File: src/rtl/instr_queue_p.sv
// instr_queue_p: circular instruction queue between fetch and Tomasulo issue.
// Supports simultaneous push/pop, occupancy count, almost-full warning,
// flush for branch recovery, and sticky overflow/underflow error flags.
module instr_queue_p #(
    parameter int DATA_W   = 16,
    parameter int DEPTH    = 8,
    parameter int AF_LEVEL = DEPTH - 2
) (
    input  logic                      CLK,
    input  logic                      CLR,
    input  logic                      flush,
    input  logic                      adc,
    input  logic                      rtr,
    input  logic [DATA_W-1:0]         instrIn,
    output logic [DATA_W-1:0]         instrOut,
    output logic                      outValid,
    output logic [DATA_W-1:0]         instrHead,
    output logic [$clog2(DEPTH):0]    ocup,
    output logic                      cheio,
    output logic                      vazio,
    output logic                      quase_cheio,
    output logic                      ovf,
    output logic                      udf
);

    localparam int PTR_W  = $clog2(DEPTH);
    localparam int OCUP_W = PTR_W + 1;

    logic [DATA_W-1:0] mem [DEPTH];
    logic [PTR_W-1:0]  frente;
    logic [PTR_W-1:0]  tras;
    logic              rtr_ok;
    logic              push_ok;
    logic              active;

    // Status flags come only from the occupancy counter, so a full queue and
    // an empty queue are never confused when the pointers coincide.
    always_comb begin
        cheio       = (ocup == OCUP_W'(DEPTH));
        vazio       = (ocup == '0);
        quase_cheio = (ocup >= OCUP_W'(AF_LEVEL));
        instrHead   = vazio ? '0 : mem[frente];
    end

    // Accept logic: a pop frees a slot, so a full queue may still take a push
    // in the same cycle; reset and flush suppress both requests.
    always_comb begin
        active  = CLR && !flush;
        rtr_ok  = active && rtr && !vazio;
        push_ok = active && adc && (!cheio || rtr_ok);
    end

    // Storage array is written without reset so stale entries may remain.
    always_ff @(posedge CLK) begin
        if (push_ok)
            mem[tras] <= instrIn;
    end

    // Pointers, occupancy, output register and sticky error flags.
    always_ff @(posedge CLK) begin
        if (!CLR) begin
            frente   <= '0;
            tras     <= '0;
            ocup     <= '0;
            instrOut <= '0;
            outValid <= 1'b0;
            ovf      <= 1'b0;
            udf      <= 1'b0;
        end else if (flush) begin
            frente   <= '0;
            tras     <= '0;
            ocup     <= '0;
            outValid <= 1'b0;
        end else begin
            outValid <= rtr_ok;
            if (rtr_ok) begin
                instrOut <= mem[frente];
                frente   <= frente + 1'b1;
            end
            if (push_ok)
                tras <= tras + 1'b1;
            case ({push_ok, rtr_ok})
                2'b10:   ocup <= ocup + 1'b1;
                2'b01:   ocup <= ocup - 1'b1;
                default: ocup <= ocup;
            endcase
            if (adc && cheio && !rtr_ok)
                ovf <= 1'b1;
            if (rtr && vazio)
                udf <= 1'b1;
        end
    end

endmodule
File: config.mk
export PLATFORM = asap7
export DESIGN_NAME = instr_queue_p
export DESIGN_NICKNAME = d
export VERILOG_FILES = /design/src/rtl/instr_queue_p.sv
export SDC_FILE = /design/constraint.sdc
export NUM_CORES = 1
export LEC_CHECK = 0
export ABC_AREA = 1
export BUFFER_PORTS_ARGS = -buffer_cell BUFx2_ASAP7_75t_R
export CAP_MARGIN = 10
export CORE_MARGIN = 3
export CORE_UTILIZATION = 60
export CORNER = TC
export CTS_CLUSTER_SIZE = 30
export DETAILED_ROUTE_END_ITERATION = 16
export PLACE_DENSITY = 0.85
export SETUP_SLACK_MARGIN = 2.0
export SLEW_MARGIN = 20
export SYNTH_ARGS = -nofsm -noshare
export SYNTH_HDL_FRONTEND = slang
export SYNTH_SLANG_ARGS = --single-unit
export TNS_END_PERCENT = 50
File: constraint.sdc
# times in ps, capacitances in fF
create_clock -name CLK -period 360 [get_ports CLK]
set_clock_uncertainty 20 [all_clocks]
set_input_delay 72 -clock CLK [delete_from_list [all_inputs] [get_ports CLK]]
set_output_delay 72 -clock CLK [all_outputs]
set_load 0.5 [all_outputs]
File: asap7_excerpts/config.mk
# From asap7/config.mk (excerpt)
# The design's config.mk overrides what is set with ?=.
export DONT_USE_CELLS          = *x1p*_ASAP7* *xp*_ASAP7*
export DONT_USE_CELLS          += SDF* ICG*
export IO_PLACER_H             ?= M4
export IO_PLACER_V             ?= M5
export MIN_ROUTING_LAYER       ?= M2
export MIN_CLK_ROUTING_LAYER   ?= M4
export MAX_ROUTING_LAYER       ?= M7
File: asap7_excerpts/tech.lef
# From asap7/lef/asap7_tech_1x_201209.lef (excerpt)
LAYER M2
  TYPE ROUTING ;
  DIRECTION HORIZONTAL ;
  WIDTH 0.018 ;
  PITCH 0.045 0.036 ;
END M2
LAYER M3
  TYPE ROUTING ;
  DIRECTION VERTICAL ;
  PITCH 0.036 ;
  WIDTH 0.018 ;
END M3
LAYER M4
  TYPE ROUTING ;
  DIRECTION HORIZONTAL ;
  PITCH 0.048 ;
  WIDTH 0.024 ;
END M4
LAYER M5
  TYPE ROUTING ;
  DIRECTION VERTICAL ;
  PITCH 0.048 ;
  WIDTH 0.024 ;
END M5
LAYER M6
  TYPE ROUTING ;
  DIRECTION HORIZONTAL ;
  PITCH 0.064 ;
  WIDTH 0.032 ;
END M6
LAYER M7
  TYPE ROUTING ;
  DIRECTION VERTICAL ;
  PITCH 0.064 ;
  WIDTH 0.032 ;
  TYPE ROUTING ;
  DIRECTION VERTICAL ;
END M7
# From asap7/lef/asap7sc7p5t_28_R_1x_220121a.lef (excerpt)
SITE asap7sc7p5t
  CLASS CORE ;
  SIZE 0.054 BY 0.270 ;
END asap7sc7p5t
File: asap7_excerpts/setRC.tcl
# From asap7/setRC.tcl (excerpt)
# Resistance in kohm and capacitance in fF, per um of wire. Final timing uses extracted values instead.
set_layer_rc -layer M2 -resistance 4.62311E-02 -capacitance 1.84542E-01
set_layer_rc -layer M3 -resistance 3.63251E-02 -capacitance 1.53955E-01
set_layer_rc -layer M4 -resistance 2.03083E-02 -capacitance 1.89434E-01
set_layer_rc -layer M5 -resistance 1.93005E-02 -capacitance 1.71593E-01
set_layer_rc -layer M6 -resistance 1.18619E-02 -capacitance 1.76146E-01
set_layer_rc -layer M7 -resistance 1.25311E-02 -capacitance 1.47030E-01
set_wire_rc -signal -resistance 3.23151E-02 -capacitance 1.73323E-01
set_wire_rc -clock -resistance 5.13971E-02 -capacitance 1.44549E-01
File: asap7_excerpts/cells.lib
/* Parts of the Liberty data used for synthesis and timing (excerpt, values as in the source). It
   holds, for a selection of cell families, the type with the most instances after synthesis (run
   1). It also covers part of the worst setup path after synthesis (run 1). Delay tables are given
   for some arcs of that path, cut to the rows and columns near its slews and loads. Where several
   tables fit an arc's edges, the slowest sets its delay; tables that set no delay on this path are
   left out. The other tables are samples, cut to their first index points. All files have the units
   and conditions of the first. Other cells, attributes and tables are omitted. */
/* asap7/lib/NLDM/asap7sc7p5t_AO_RVT_TT_nldm_211120.lib.gz */
library (asap7sc7p5t_AO_RVT_TT_nldm_211120) {
  delay_model : table_lookup;
  capacitive_load_unit (1,ff);
  leakage_power_unit : "1pW";
  time_unit : "1ps";
  voltage_unit : "1V";
  input_threshold_pct_fall : 50;
  input_threshold_pct_rise : 50;
  nom_temperature : 25;
  nom_voltage : 0.7;
  output_threshold_pct_fall : 50;
  output_threshold_pct_rise : 50;
  slew_lower_threshold_pct_fall : 10;
  slew_lower_threshold_pct_rise : 10;
  slew_upper_threshold_pct_fall : 90;
  slew_upper_threshold_pct_rise : 90;
  operating_conditions (PVT_0P7V_25C) {
    process : 1;
    temperature : 25;
    voltage : 0.7;
  }
  lu_table_template (delay_template_7x7_x1) {
    variable_1 : input_net_transition;
    variable_2 : total_output_net_capacitance;
  }
  cell (AO21x1_ASAP7_75t_R) {
    area : 0.08748;
    leakage_power () {
      value : 121.333;
    }
    pin (Y) {
      direction : output;
      function : "(A1 * A2) + (B)";
      max_capacitance : 46.08;
    }
    pin (A1) {
      direction : input;
      capacitance : 0.556025;
      rise_capacitance : 0.556025;
      fall_capacitance : 0.547479;
    }
    pin (A2) {
      direction : input;
      capacitance : 0.57002;
      rise_capacitance : 0.57002;
      fall_capacitance : 0.56961;
    }
    pin (B) {
      direction : input;
      capacitance : 0.570737;
      rise_capacitance : 0.56451;
      fall_capacitance : 0.570737;
    }
  }
  cell (AOI21x1_ASAP7_75t_R) {
    area : 0.11664;
    pin (Y) {
      direction : output;
      function : "(!A1 * !B) + (!A2 * !B)";
      max_capacitance : 23.04;
      timing () {
        related_pin : "B";
        timing_sense : negative_unate;
        timing_type : combinational;
        when : "(A1 * !A2)";
        cell_rise (delay_template_7x7_x1) {
          index_1 ("20, 40, 80");
          index_2 ("0.72, 1.44, 2.88");
          values ( \
            "14.8806, 17.9231, 23.5692", \
            "19.17, 23.2923, 30.0869", \
            "24.8988, 30.3837, 39.5375" \
          );
        }
      }
    }
    pin (A1) {
      direction : input;
      capacitance : 1.11252;
      rise_capacitance : 1.09883;
      fall_capacitance : 1.11252;
    }
    pin (A2) {
      direction : input;
      capacitance : 0.963289;
      rise_capacitance : 0.963289;
      fall_capacitance : 0.962465;
    }
    pin (B) {
      direction : input;
      capacitance : 1.13437;
      rise_capacitance : 1.13437;
      fall_capacitance : 1.1324;
    }
  }
}
/* asap7/lib/NLDM/asap7sc7p5t_INVBUF_RVT_TT_nldm_220122.lib.gz */
library (asap7sc7p5t_INVBUF_RVT_TT_nldm_211120) {
  lu_table_template (delay_template_7x7_x1) {
    variable_1 : input_net_transition;
    variable_2 : total_output_net_capacitance;
  }
  cell (BUFx2_ASAP7_75t_R) {
    area : 0.0729;
    pin (Y) {
      direction : output;
      function : "A";
      max_capacitance : 92.16;
      timing () {
        related_pin : "A";
        timing_sense : positive_unate;
        timing_type : combinational;
        cell_fall (delay_template_7x7_x1) {
          index_1 ("20, 40, 80, 160");
          index_2 ("5.76, 11.52");
          values ( \
            "32.0155, 41.7962", \
            "38.7057, 48.4234", \
            "48.1008, 57.9234", \
            "61.1634, 71.2342" \
          );
        }
      }
    }
    pin (A) {
      direction : input;
      capacitance : 0.534279;
      rise_capacitance : 0.534279;
      fall_capacitance : 0.53423;
    }
  }
  cell (INVx1_ASAP7_75t_R) {
    area : 0.04374;
    pin (Y) {
      direction : output;
      function : "!A";
      max_capacitance : 46.08;
      timing () {
        related_pin : "A";
        timing_sense : negative_unate;
        timing_type : combinational;
        cell_fall (delay_template_7x7_x1) {
          index_1 ("10, 20, 40");
          index_2 ("5.76, 11.52, 23.04");
          values ( \
            "24.1492, 42.761, 80.0613", \
            "27.697, 46.399, 83.5346", \
            "35.049, 53.655, 90.7296" \
          );
        }
      }
    }
    pin (A) {
      direction : input;
      capacitance : 0.619928;
      rise_capacitance : 0.619928;
      fall_capacitance : 0.619647;
    }
  }
}
/* asap7/lib/NLDM/asap7sc7p5t_OA_RVT_TT_nldm_211120.lib.gz */
library (asap7sc7p5t_OA_RVT_TT_nldm_211120) {
  cell (OAI21x1_ASAP7_75t_R) {
    area : 0.11664;
    leakage_power () {
      value : 140.085;
    }
    pin (Y) {
      direction : output;
      function : "(!A1 * !A2) + (!B)";
      max_capacitance : 46.08;
    }
    pin (A1) {
      direction : input;
      capacitance : 1.1124;
      rise_capacitance : 1.1124;
      fall_capacitance : 1.09705;
    }
    pin (A2) {
      direction : input;
      capacitance : 0.952497;
      rise_capacitance : 0.952497;
      fall_capacitance : 0.952422;
    }
    pin (B) {
      direction : input;
      capacitance : 1.25069;
      rise_capacitance : 1.24855;
      fall_capacitance : 1.25069;
    }
  }
}
/* asap7/lib/NLDM/asap7sc7p5t_SEQ_RVT_TT_nldm_220123.lib */
library (asap7sc7p5t_SEQ_RVT_TT_nldm_220123) {
  power_lut_template (passive_power_template_7x1) {
    variable_1 : input_transition_time;
  }
  cell (DFFHQNx1_ASAP7_75t_R) {
    area : 0.2916;
    leakage_power () {
      value : 229.737;
    }
    pin (QN) {
      direction : output;
      function : "IQN";
      max_capacitance : 46.08;
    }
    pin (CLK) {
      direction : input;
      capacitance : 0.474736;
      rise_capacitance : 0.474467;
      fall_capacitance : 0.474736;
      internal_power () {
        when : "(!D * !QN)";
        fall_power (passive_power_template_7x1) {
          index_1 ("5, 10");
          values ( \
            "0.573837, 0.570405" \
          );
        }
      }
    }
    pin (D) {
      direction : input;
      capacitance : 0.558822;
      rise_capacitance : 0.558822;
      fall_capacitance : 0.555706;
    }
    ff (IQN,IQNN) {
      clocked_on : "CLK";
      next_state : "!D";
    }
  }
}
/* asap7/lib/NLDM/asap7sc7p5t_SIMPLE_RVT_TT_nldm_211120.lib.gz */
library (asap7sc7p5t_SIMPLE_RVT_TT_nldm_211120) {
  lu_table_template (delay_template_7x7_x1) {
    variable_1 : input_net_transition;
    variable_2 : total_output_net_capacitance;
  }
  cell (NOR2x1_ASAP7_75t_R) {
    area : 0.08748;
    pin (Y) {
      direction : output;
      function : "(!A * !B)";
      max_capacitance : 46.08;
      timing () {
        related_pin : "B";
        timing_sense : negative_unate;
        timing_type : combinational;
        cell_fall (delay_template_7x7_x1) {
          index_1 ("20, 40");
          index_2 ("1.44, 2.88");
          values ( \
            "14.8341, 19.867", \
            "19.5744, 26.2043" \
          );
        }
      }
    }
    pin (A) {
      direction : input;
      capacitance : 1.00136;
      rise_capacitance : 0.963743;
      fall_capacitance : 1.00136;
    }
    pin (B) {
      direction : input;
      capacitance : 1.01718;
      rise_capacitance : 1.01718;
      fall_capacitance : 1.01471;
    }
  }
}
* The excerpt's cells in the synthesized netlist (run 1) *
cells by type
  cell type                      count  area of all instances (µm²)
  AO21x1                         230    20.120
  DFFHQNx1                       160    46.656
  OAI21x1                        89     10.381
  AOI21x1                        62     7.232
  NOR2x1                         55     4.811
  INVx1                          48     2.100
  BUFx2                          46     3.353
  types not in the excerpt (18)  130    14.493
  total                          820    109.146

* Cell delays on the worst setup path before layout (run 1) *
OpenSTA, ideal clock, no wires.

launch
  path kind = register to output
  launch clock arrival = 0.0 ps

arcs
  cell type  pins       edges         slew at the input (ps)  load capacitance (fF)  arc delay (ps)
  DFFHQNx1   CLK -> QN  rise -> rise  0.0                     0.53                   43.9
  BUFx2      A -> Y     rise -> rise  16.1                    7.96                   34.7
  INVx1      A -> Y     rise -> fall  38.4                    7.33                   39.5
  BUFx2      A -> Y     fall -> fall  54.1                    11.32                  51.4
  AOI21x1    B -> Y     fall -> rise  42.5                    1.02                   21.3
  NOR2x1     B -> Y     rise -> fall  24.3                    1.98                   17.9
  NOR2x1     B -> Y     fall -> rise  21.5                    0.50                   11.4

end of the path
  arrival time = 220.2 ps
  required time = 268.0 ps
  path slack = 47.8 ps

==> results of run 1 <==
worst register-to-register path, stage by stage, from the launching register on:
cell      delay [ps]
DFFHQNx1          70
NAND2x2           29
NOR2x2            19
AOI21x1           28
AND2x4            45
NAND2x2           42
BUFx6f            36
OAI21x1           16
logic make-up (layout without fill, tap and decap cells):
| group | Yosys count | after routing |
|---|---|---|
| adder cells (fa/ha/maj) | 1 | 1 |
| buffers and inverters | 114 | 198 |
| AND/OR/NAND/NOR | 126 | 126 |
| flip-flops | 160 | 160 |
| AO/OA/AOI/OAI | 417 | 417 |
| XOR/XNOR | 2 | 2 |
layer usage:
metal / up-vias / routed length, um / share of wire [%]
M7: - / 0 / 0
M6: 0 / 0 / 0
M5: 0 / 44 / 1.9
M4: 47 / 266 / 12
M3: 511 / 1070 / 47
M2: 4170 / 912 / 40
M1: 2933 / - / -
sequential cells by signal (all words and copies together) (netlist names), named ones only:
name / count
ovf: 1
instrOut: 16
frente: 3
outValid: 1
tras: 3
mem: 128
udf: 1
ocup: 4
power by group through the flow:
stage / combinational, mW / clock, mW / sequential, mW
final: 0.135 / 0.547 / 0.577
after global routing: 0.140 / 0.564 / 0.577
after CTS: 0.129 / 0.548 / 0.577
after detailed placement: 0.123 / 0 / 0.594
after global placement: 0.120 / 0 / 0.593
after floorplan: 0.103 / 0 / 0.592
through the flow:
stage          power (mW)  setup WS [ps]  cells  hold slack, ps
2_1_floorplan       0.695           47.8    820            30.6
3_3_place_gp        0.713           26.6    946            31.8
3_5_place_dp        0.717           17.7    946            33.0
4_1_cts              1.25          -59.0    997            2.45
5_1_grt              1.28          -73.8   1002           0.401
6_report             1.26          -63.7   1002            3.19
worst paths after layout:
path	cells after the start	to	startpoint
hold reg to reg	1	mem[7][0]	mem[7][0]
setup / recovery	8	instrHead[12]	flip-flop
hold / removal	3	mem[4][0]	instrIn[0]
setup reg to reg	7	mem[5][12]	ocup[2]
layout make-up:
class / count / share of cell area, %
Clock inverter: 3 / 0.179
Clock buffer: 29 / 4.95
Tap cell: 98 / 2.34
Inverter: 50 / 1.86
Multi-Input combinational cell: 546 / 44.2
Timing Repair Buffer: 116 / 8.26
Sequential cell: 160 / 38.2
repair_timing:
action	CTS	global route
hold buffers	17	0
endpoints found under the hold margin	30	0
endpoints found under the setup margin	17	17
gates resized for setup	11	0
setup buffers	2	5
pin swaps	3	5
cells in the final DEF, fill, tap and decap left out, types with 20 or more instances in the layout:
master,synthesis,final
NOR2x1,55,55
NAND2x1,44,44
BUFx10,0,21
INVx1,48,47
OA21x2,33,33
AO21x1,230,230
BUFx2,46,80
OAI21x1,89,89
AOI21x1,62,62
DFFHQNx1,160,159
BUFx3,10,20
==> flow_metrics.tcl, run 1 <==
set metrics [dict create \
    nets 913 \
    syn_avg_cell_area_sq_um 0.133 \
    leakagePower_nw 122 \
    track_usage_pct 7.18 \
    busiest_layer "M2" \
    path_max_fanout 20 \
    path_buf_inv 3 \
    worstMarginPinSlew_ps 130 \
    fmax_mhz 2360 \
    cp-end-kind "primary output" \
    crit_path_max_incr_delay_ps 66 \
    coreArea_sq_um 178 \
    design_area_sq_um 122 \
    first_pass_iters 4 \
    num_rows 49 \
    drt_iter0_markers 196 \
    drive_above_1_share_pct 22.2 \
    cp-start-kind "flip-flop" \
    synth_simple_gate_area_share_pct 10.9 \
    crit_chain "INVx2 > BUFx6f > AO21x1 > AO21x1 > AOI21x1 > NOR2x1 > NOR2x1 > BUFx2" \
    seqPwrFrac_pct 45.8 \
    synth_comb_area_leader "compound AO/OA/AOI/OAI gates" \
    fin_tns_setup_ps -957 \
    finalCritPeriodShare_pct 118 \
    synth_top_area_share_pct 42.7 \
    drv_slew 0 \
    dr_total_vias 7661 \
    grtUsagem3_pct 13.6 \
    synth_area_leaders "DFFHQNx1, AO21x1, OAI21x1" \
    drt-total-wl_um 2290 \
    portBuffers 62 \
    placed_area_sq_um 114 \
    num-fill-cells 799 \
    initial_utilization_pct 61.4 \
    synth_compound_area_share_pct 38.0 \
    setup_viol 17 \
    ioPinCount 63 \
    clock_power_share_pct 43.4 \
    die_x_um 19.5 \
    violations "setup timing" \
    crit_type "reg -> out" \
    p_comb_share_pct 10.7 \
    place_hpwl_um 1630 \
    m2_usage_pct 17.3 \
    grt_pass1_wl_um 3600 \
    crit_family "compound AO/OA/AOI/OAI gates" \
    worstPathRequired_ps 268 \
    worst_path_max_delay_cell "DFFHQNx2" \
    drc 0 \
    max-vdd-ir-drop_v 0.00402 \
    ys_ff_latch 160 \
    switchingPower_mw 0.283 \
    grtUsagem4_pct 2.40 \
    drv_cap 0 \
    numCtsBuffers 17 \
    cts_tree "built" \
    p_int_mw 0.976 \
    multiInputGateArea_sq_um 53.9 \
    cts_root_buffer "BUFx4" \
    ys_seq_area_share_pct 42.7 \
    worst_slack_ps -63.7 \
    synth_cell_type_count 25 \
    syn-cell-area_sq_um 109 \
    synthesis.nets 842 \
    drt-vias-per-instance 7.65 \
    clkTransAtPathRegs_ps 16 \
    die_height_um 19.5 \
    hold_path.class "in -> reg" \
    diodes 0 \
    status "finished with violations" \
    power.density_nw_per_um2 10300 \
    hold_viol 0 \
    ys_async_sr_fraction_pct 0 \
    grt_max_degree 42 \
    h-tree-depth 4 \
    place.gp.congestion 0.553 \
    gr-total-overflow 0 \
    regArea_sq_um 46.7 \
    grt_pass1_vias 6873 \
    ys.flop_type "DFFHQNx1" \
    synthXorXnorAreaFrac_pct 0.294 \
    timing.slew.headroom_pct 59.2 \
    utilization_pct 68.6 \
    synth_largest_area_cell "DFFHQNx1" \
    p_sw_share_pct 22.4 \
    cp.arrival_ps 332 \
    synthAdderAreaFrac_pct 0.187 \
    synth_common_cells "AO21x1, DFFHQNx1, OAI21x1, AOI21x1, NOR2x1" \
    r2r_setup_slack_ps 41 \
    final.min_clock_period_ps 424 \
    postRouteAntennaNets 0 \
    clkLatencyLatePin_ps 86 \
    area_growth_pct 11.8 \
    yosysMostFrequentCell "AO21x1" \
    routedWlPerCell_um 2.29 \
    clk_path_buf_depth 2 \
    rsz0062_at_grt "yes" \
    yosys_warnings 1 \
    numClockSinks 160 \
    postSynthCellCount 820 \
    dieArea_sq_um 380 \
]
(Power assumes the default switching activity.)
==> run 2, diff against run 1 <==
- CORE_UTILIZATION: 60 -> 50
- CTS_BUF_LIST: unset -> BUFx4_ASAP7_75t_R
- CTS_CLUSTER_SIZE: 30 -> unset
- PLACE_DENSITY: 0.85 -> 0.74
==> run 2 against run 1 <==
  * The run still ends with setup timing unresolved
  * Design area down 2.7%
  * First-iteration DRC count up 9.2%
  * Routed wire length down 4.1%
  * Core utilization down 12 points
  * Combinational power down 4%
  * Sequential power down 1%
  * Fmax up 1.2%
  * Critical path type unchanged
==> flow_metrics.tcl, run 2 (synthesis gave the netlist of run 1 again) <==
set metrics [dict create \
    initial_utilization_pct 51.7 \
    grt_max_degree 39 \
    cp-start-kind "flip-flop" \
    status "finished with violations" \
    first_pass_iters 5 \
    largest_register_ff_count 128 \
    area_growth_pct 8.78 \
    grt_pass1_vias 6423 \
    r2r_setup_slack_ps 44 \
    leakagePower_nw 117 \
    final.min_clock_period_ps 419 \
    ioPinCount 63 \
    fmax_mhz 2390 \
    drv_cap 0 \
    power_mw 0.997 \
    power.density_nw_per_um2 8400 \
    cts_root_buffer "BUFx4" \
    drv_slew 0 \
    place.gp.congestion 0.539 \
    rsz0062_at_grt "yes" \
    crit_family "flip-flops" \
    finalCritPeriodShare_pct 116 \
    die_x_um 20.8 \
    design_area_sq_um 119 \
    regArea_sq_um 46.7 \
    crit_type "reg -> out" \
    path_max_fanout 19 \
    reg_top3 "mem: 128 flops, instrOut: 16 flops, ocup: 4 flops" \
    path_buf_inv 3 \
    cts_tree "built" \
    final_common_cell "AO21x1" \
    track_usage_pct 6.00 \
    place_hpwl_um 1550 \
    drt-total-wl_um 2200 \
    hold_viol 0 \
    die_height_um 20.8 \
    clk_path_buf_depth 2 \
    portBuffers 62 \
    timing.slew.headroom_pct 69.8 \
    postRouteAntennaNets 0 \
    gr-total-overflow 0 \
    drt-vias-per-instance 7.46 \
    placed_area_sq_um 114 \
    dieArea_sq_um 432 \
    grt_pass1_wl_um 3410 \
    worst_path_max_delay_cell "DFFHQNx2" \
    crit_chain "INVx3 > BUFx12f > AO21x1 > AO21x1 > AOI21x1 > NOR2x1 > NOR2x1 > BUFx2" \
    setup_viol 17 \
    worstMarginPinSlew_ps 96.6 \
    max-vdd-ir-drop_v 0.00293 \
    num_rows 53 \
    top_register "mem" \
    numCtsBuffers 17 \
    drive_above_1_share_pct 21.9 \
    crit_path_max_incr_delay_ps 71 \
    hold_path.class "in -> reg" \
    nets 909 \
    multiInputGateArea_sq_um 53.9 \
    cp-end-kind "primary output" \
    drt_iter0_markers 214 \
    numClockSinks 160 \
    routedWlPerCell_um 2.18 \
    cp.arrival_ps 327 \
    worstPathRequired_ps 268 \
    dr_total_vias 7503 \
    violations "setup timing" \
    final_cell_mix "AO21x1, DFFHQNx1, OAI21x1" \
    clkLatencyLatePin_ps 79 \
    worst_slack_ps -58.5 \
    clkTransAtPathRegs_ps 27 \
    drc 0 \
    coreArea_sq_um 211 \
    diodes 0 \
    h-tree-depth 4 \
    num-fill-cells 1062 \
]
## run 2: cell count changes in the layout (fill, tap and decap cells not counted), moves of 4 or more
cell and change:
BUFx10 -20, BUFx4 +19, BUFx4f -4, INVx2 +5, INVx4 +4
## run 2: repair_timing
item	in CTS	in global routing
gates resized for setup	6	6
cloned	0	1
hold buffers	15	1
hold endpoints to repair	28	2
endpoints found under the setup margin	17	17
pin swaps	11	5
setup buffers	0	2
## run 2: power breakdown
group | internal [mW] | switching, mW
registers | 0.558 | 0.0128
clock network | 0.111 | 0.186
logic | 0.0596 | 0.0696
## run 2: worst reg2reg max path, delay by kind of cell (launching register included)
kind / cells / stage delay [ps]
XOR/XNOR: 1 / 35
flip-flops: 1 / 72
buffers and inverters: 2 / 48
AND/OR/NAND/NOR: 6 / 131
## run 2: path summary, 6_finish.rpt
path                                 start           end  cells after the start
worst max register to register     ocup[2]       ocup[0]                      9
worst max-delay path             flip-flop  instrHead[9]                      8
worst min register to register   mem[1][0]     mem[1][0]                      1
worst min-delay path            instrIn[0]     mem[7][0]                      3
## run 2: cell type report
cell class | instances | share of cell area, %
multi-input cells | 546 | 45.4
flip-flops and latches | 160 | 39.3
repair buffers | 112 | 8.30
well taps | 106 | 2.60
inverters | 50 | 1.93
clock buffers | 20 | 1.72
clock inverters | 12 | 0.737
## run 2: per-stage QoR
stage	utilization [%]	setup slack (ps)	TNS, ps	hold WS [ps]	cells
detailed placement	54.0	21.0	0	32.6	955
finish	56.3	-58.5	-861	8.53	1006
CTS	56.0	-52.7	-809	0.941	1002
global placement	54.0	24.9	0	32.0	955
floorplan	-	47.8	0	30.6	820
global route	56.3	-69.8	-1064	3.64	1006
## run 2: metal layers
layer | part of all wire, % | vias up | global-route usage [%] | wire (um)
M5 | 1.6 | 0 | 1.27 | 36
M7 | 0 | - | 0 | 0
M4 | 9.0 | 44 | 1.92 | 197
M1 | - | 2925 | - | -
M6 | 0 | 0 | 0 | 0
M3 | 44 | 410 | 10.4 | 976
M2 | 45 | 4124 | 15.7 | 987
==> run 3, diff against run 2 <==
- CORE_ASPECT_RATIO: unset -> 0.6
- SETUP_SLACK_MARGIN: 2.0 -> unset
==> run 3 against run 2 <==
  * The flow still finishes with violations (setup timing)
  * Fmax is 1.3% higher
  * Clock-buffer cell count stayed put
  * Flip-flop and latch count stayed put
  * Highest routed layer unchanged
  * Worst setup slack better by 5.5 ps
  * Register-to-register slack worse by 14 ps
  * Critical endpoint is now instrHead[3]
  * Largest power group unchanged
  * Sequential power hardly changed
  * Non-clock buffer count is 29 higher
  * Critical path depth stayed put
  * Core utilization is 1.4 points higher
  * Routed wire length is 15% higher
  * Critical path type unchanged
==> flow_metrics.tcl, run 3 (synthesis gave the netlist of run 1 again) <==
set metrics [dict create \
    worstPathRequired_ps 268 \
    numClockSinks 160 \
    setup_viol 17 \
    routedLengthm2_um 1010 \
    die_height_um 17.4 \
    drv_slew 0 \
    cp-end-kind "primary output" \
    regArea_sq_um 46.7 \
    drt-vias-per-instance 7.78 \
    grt_pass1_vias 6786 \
    rsz0062_at_grt "yes" \
    grt_max_degree 41 \
    wl_m3_um 1110 \
    max-vdd-ir-drop_v 0.00380 \
    leakagePower_nw 124 \
    initial_utilization_pct 51.9 \
    final.min_clock_period_ps 413 \
    portBuffers 62 \
    dieArea_sq_um 437 \
    nets 938 \
    finalCritPeriodShare_pct 115 \
    top_register "mem" \
    routedWlPerCell_um 2.49 \
    drt_iter0_markers 152 \
    fmax_mhz 2420 \
    place_hpwl_um 1710 \
    track_usage_pct 6.83 \
    gr-total-overflow 0 \
    die_x_um 25.1 \
    numCtsBuffers 17 \
    power.density_nw_per_um2 8340 \
    multiInputGateArea_sq_um 53.9 \
    fin_tns_setup_ps -801 \
    place.gp.congestion 0.541 \
    drt-total-wl_um 2520 \
    postRouteAntennaNets 0 \
    final_cell_mix "AO21x1, DFFHQNx1, OAI21x1" \
    cp-start-kind "flip-flop" \
    dr_wl_m4_um 321 \
    status "finished with violations" \
    clkLatencyLatePin_ps 76 \
    grt_pass1_wl_um 3810 \
    hold_viol 0 \
    ioPinCount 63 \
    path_max_fanout 22 \
    cts_root_buffer "BUFx4" \
    violations "setup timing" \
    timing.slew.headroom_pct 73.7 \
    dr_total_vias 7858 \
    drc 0 \
    num_rows 41 \
    drive_above_1_share_pct 24.2 \
    coreArea_sq_um 210 \
    h-tree-depth 4 \
    diodes 0 \
    hold_path.class "in -> reg" \
    drv_cap 0 \
    largest_register_ff_count 128 \
    worst_slack_ps -53.0 \
    crit_type "reg -> out" \
    worstMarginPinSlew_ps 84.3 \
    final_common_cell "AO21x1" \
    first_pass_iters 4 \
    num-fill-cells 1064 \
    clk_path_buf_depth 2 \
    cts_tree "built" \
    cp.arrival_ps 321 \
    reg_top3 "mem: 128 flops, instrOut: 16 flops, ocup: 4 flops" \
    clkTransAtPathRegs_ps 26 \
    power_mw 1.01 \
    area_growth_pct 11.2 \
]
## run 3: changes by cell type in the layout (fill, tap and decap cells not counted)
cell / delta
BUFx12f: +2
BUFx2: -9
BUFx3: +30
BUFx5: -1
BUFx6f: +7
INVx2: -2
INVx3: -1
INVx4: +3
INVx5: -1
## run 3: layer usage
metal  vias up  track usage [%]  part of all wire [%]
M1        2982                -                     -
M3         505             12.3                    44
M4          67             2.20                    13
M2        4304             17.2                    40
M6           0                0                     0
M7           -                0                     0
M5           0             1.54                   3.1
## run 3: repair_timing
item	CTS	global route
setup buffers	7	8
gates cloned	5	0
resized for setup	30	1
hold buffers	12	4
hold endpoints to repair	23	7
pin swaps	22	8
endpoints found under the setup margin	17	17
## run 3: stage by stage
stage	std cells	setup slack, ps	utilization [%]	instance area, sq um	hold slack [ps]
floorplan	820	47.8	-	109	30.6
global placement	943	23.4	54.4	114	32.2
detailed placement	943	21.9	54.4	114	32.8
CTS	998	-53.1	57.2	120	0.509
global route	1010	-63.7	57.7	121	7.04
finish	1010	-53.0	57.7	121	10.9
## run 3: final timing paths
kind	slack, ps	cells after the start	from	endpoint
max	-53	8	flip-flop	instrHead[3]
min	11	4	flush	ocup[3]
min reg2reg	32	1	mem[7][1]	mem[7][1]
max reg2reg	30	7	ocup[2]	mem[7][6]
## run 3: report_power, final
group	leakage, nW	switching [mW]	internal [mW]
sequential	34.6	0.0130	0.558
combinational	86.4	0.0725	0.0699
clock	3.28	0.188	0.111
total	124	0.273	0.739
## run 3: layout make-up
cell class	count	area share, %
multi-input cells	546	44.4
inverters	50	1.90
clock buffers	20	1.68
flip-flops and latches	160	38.4
well taps	82	1.97
repair buffers	141	10.9
clock inverters	11	0.685
## run 3: critical path: stages (launching register included)
cell	delay, ps
DFFHQNx2	73
INVx4	23
BUFx12f	27
AO21x1	24
AO21x1	24
AOI21x1	14
NOR2x1	22
NOR2x1	13
BUFx2	19
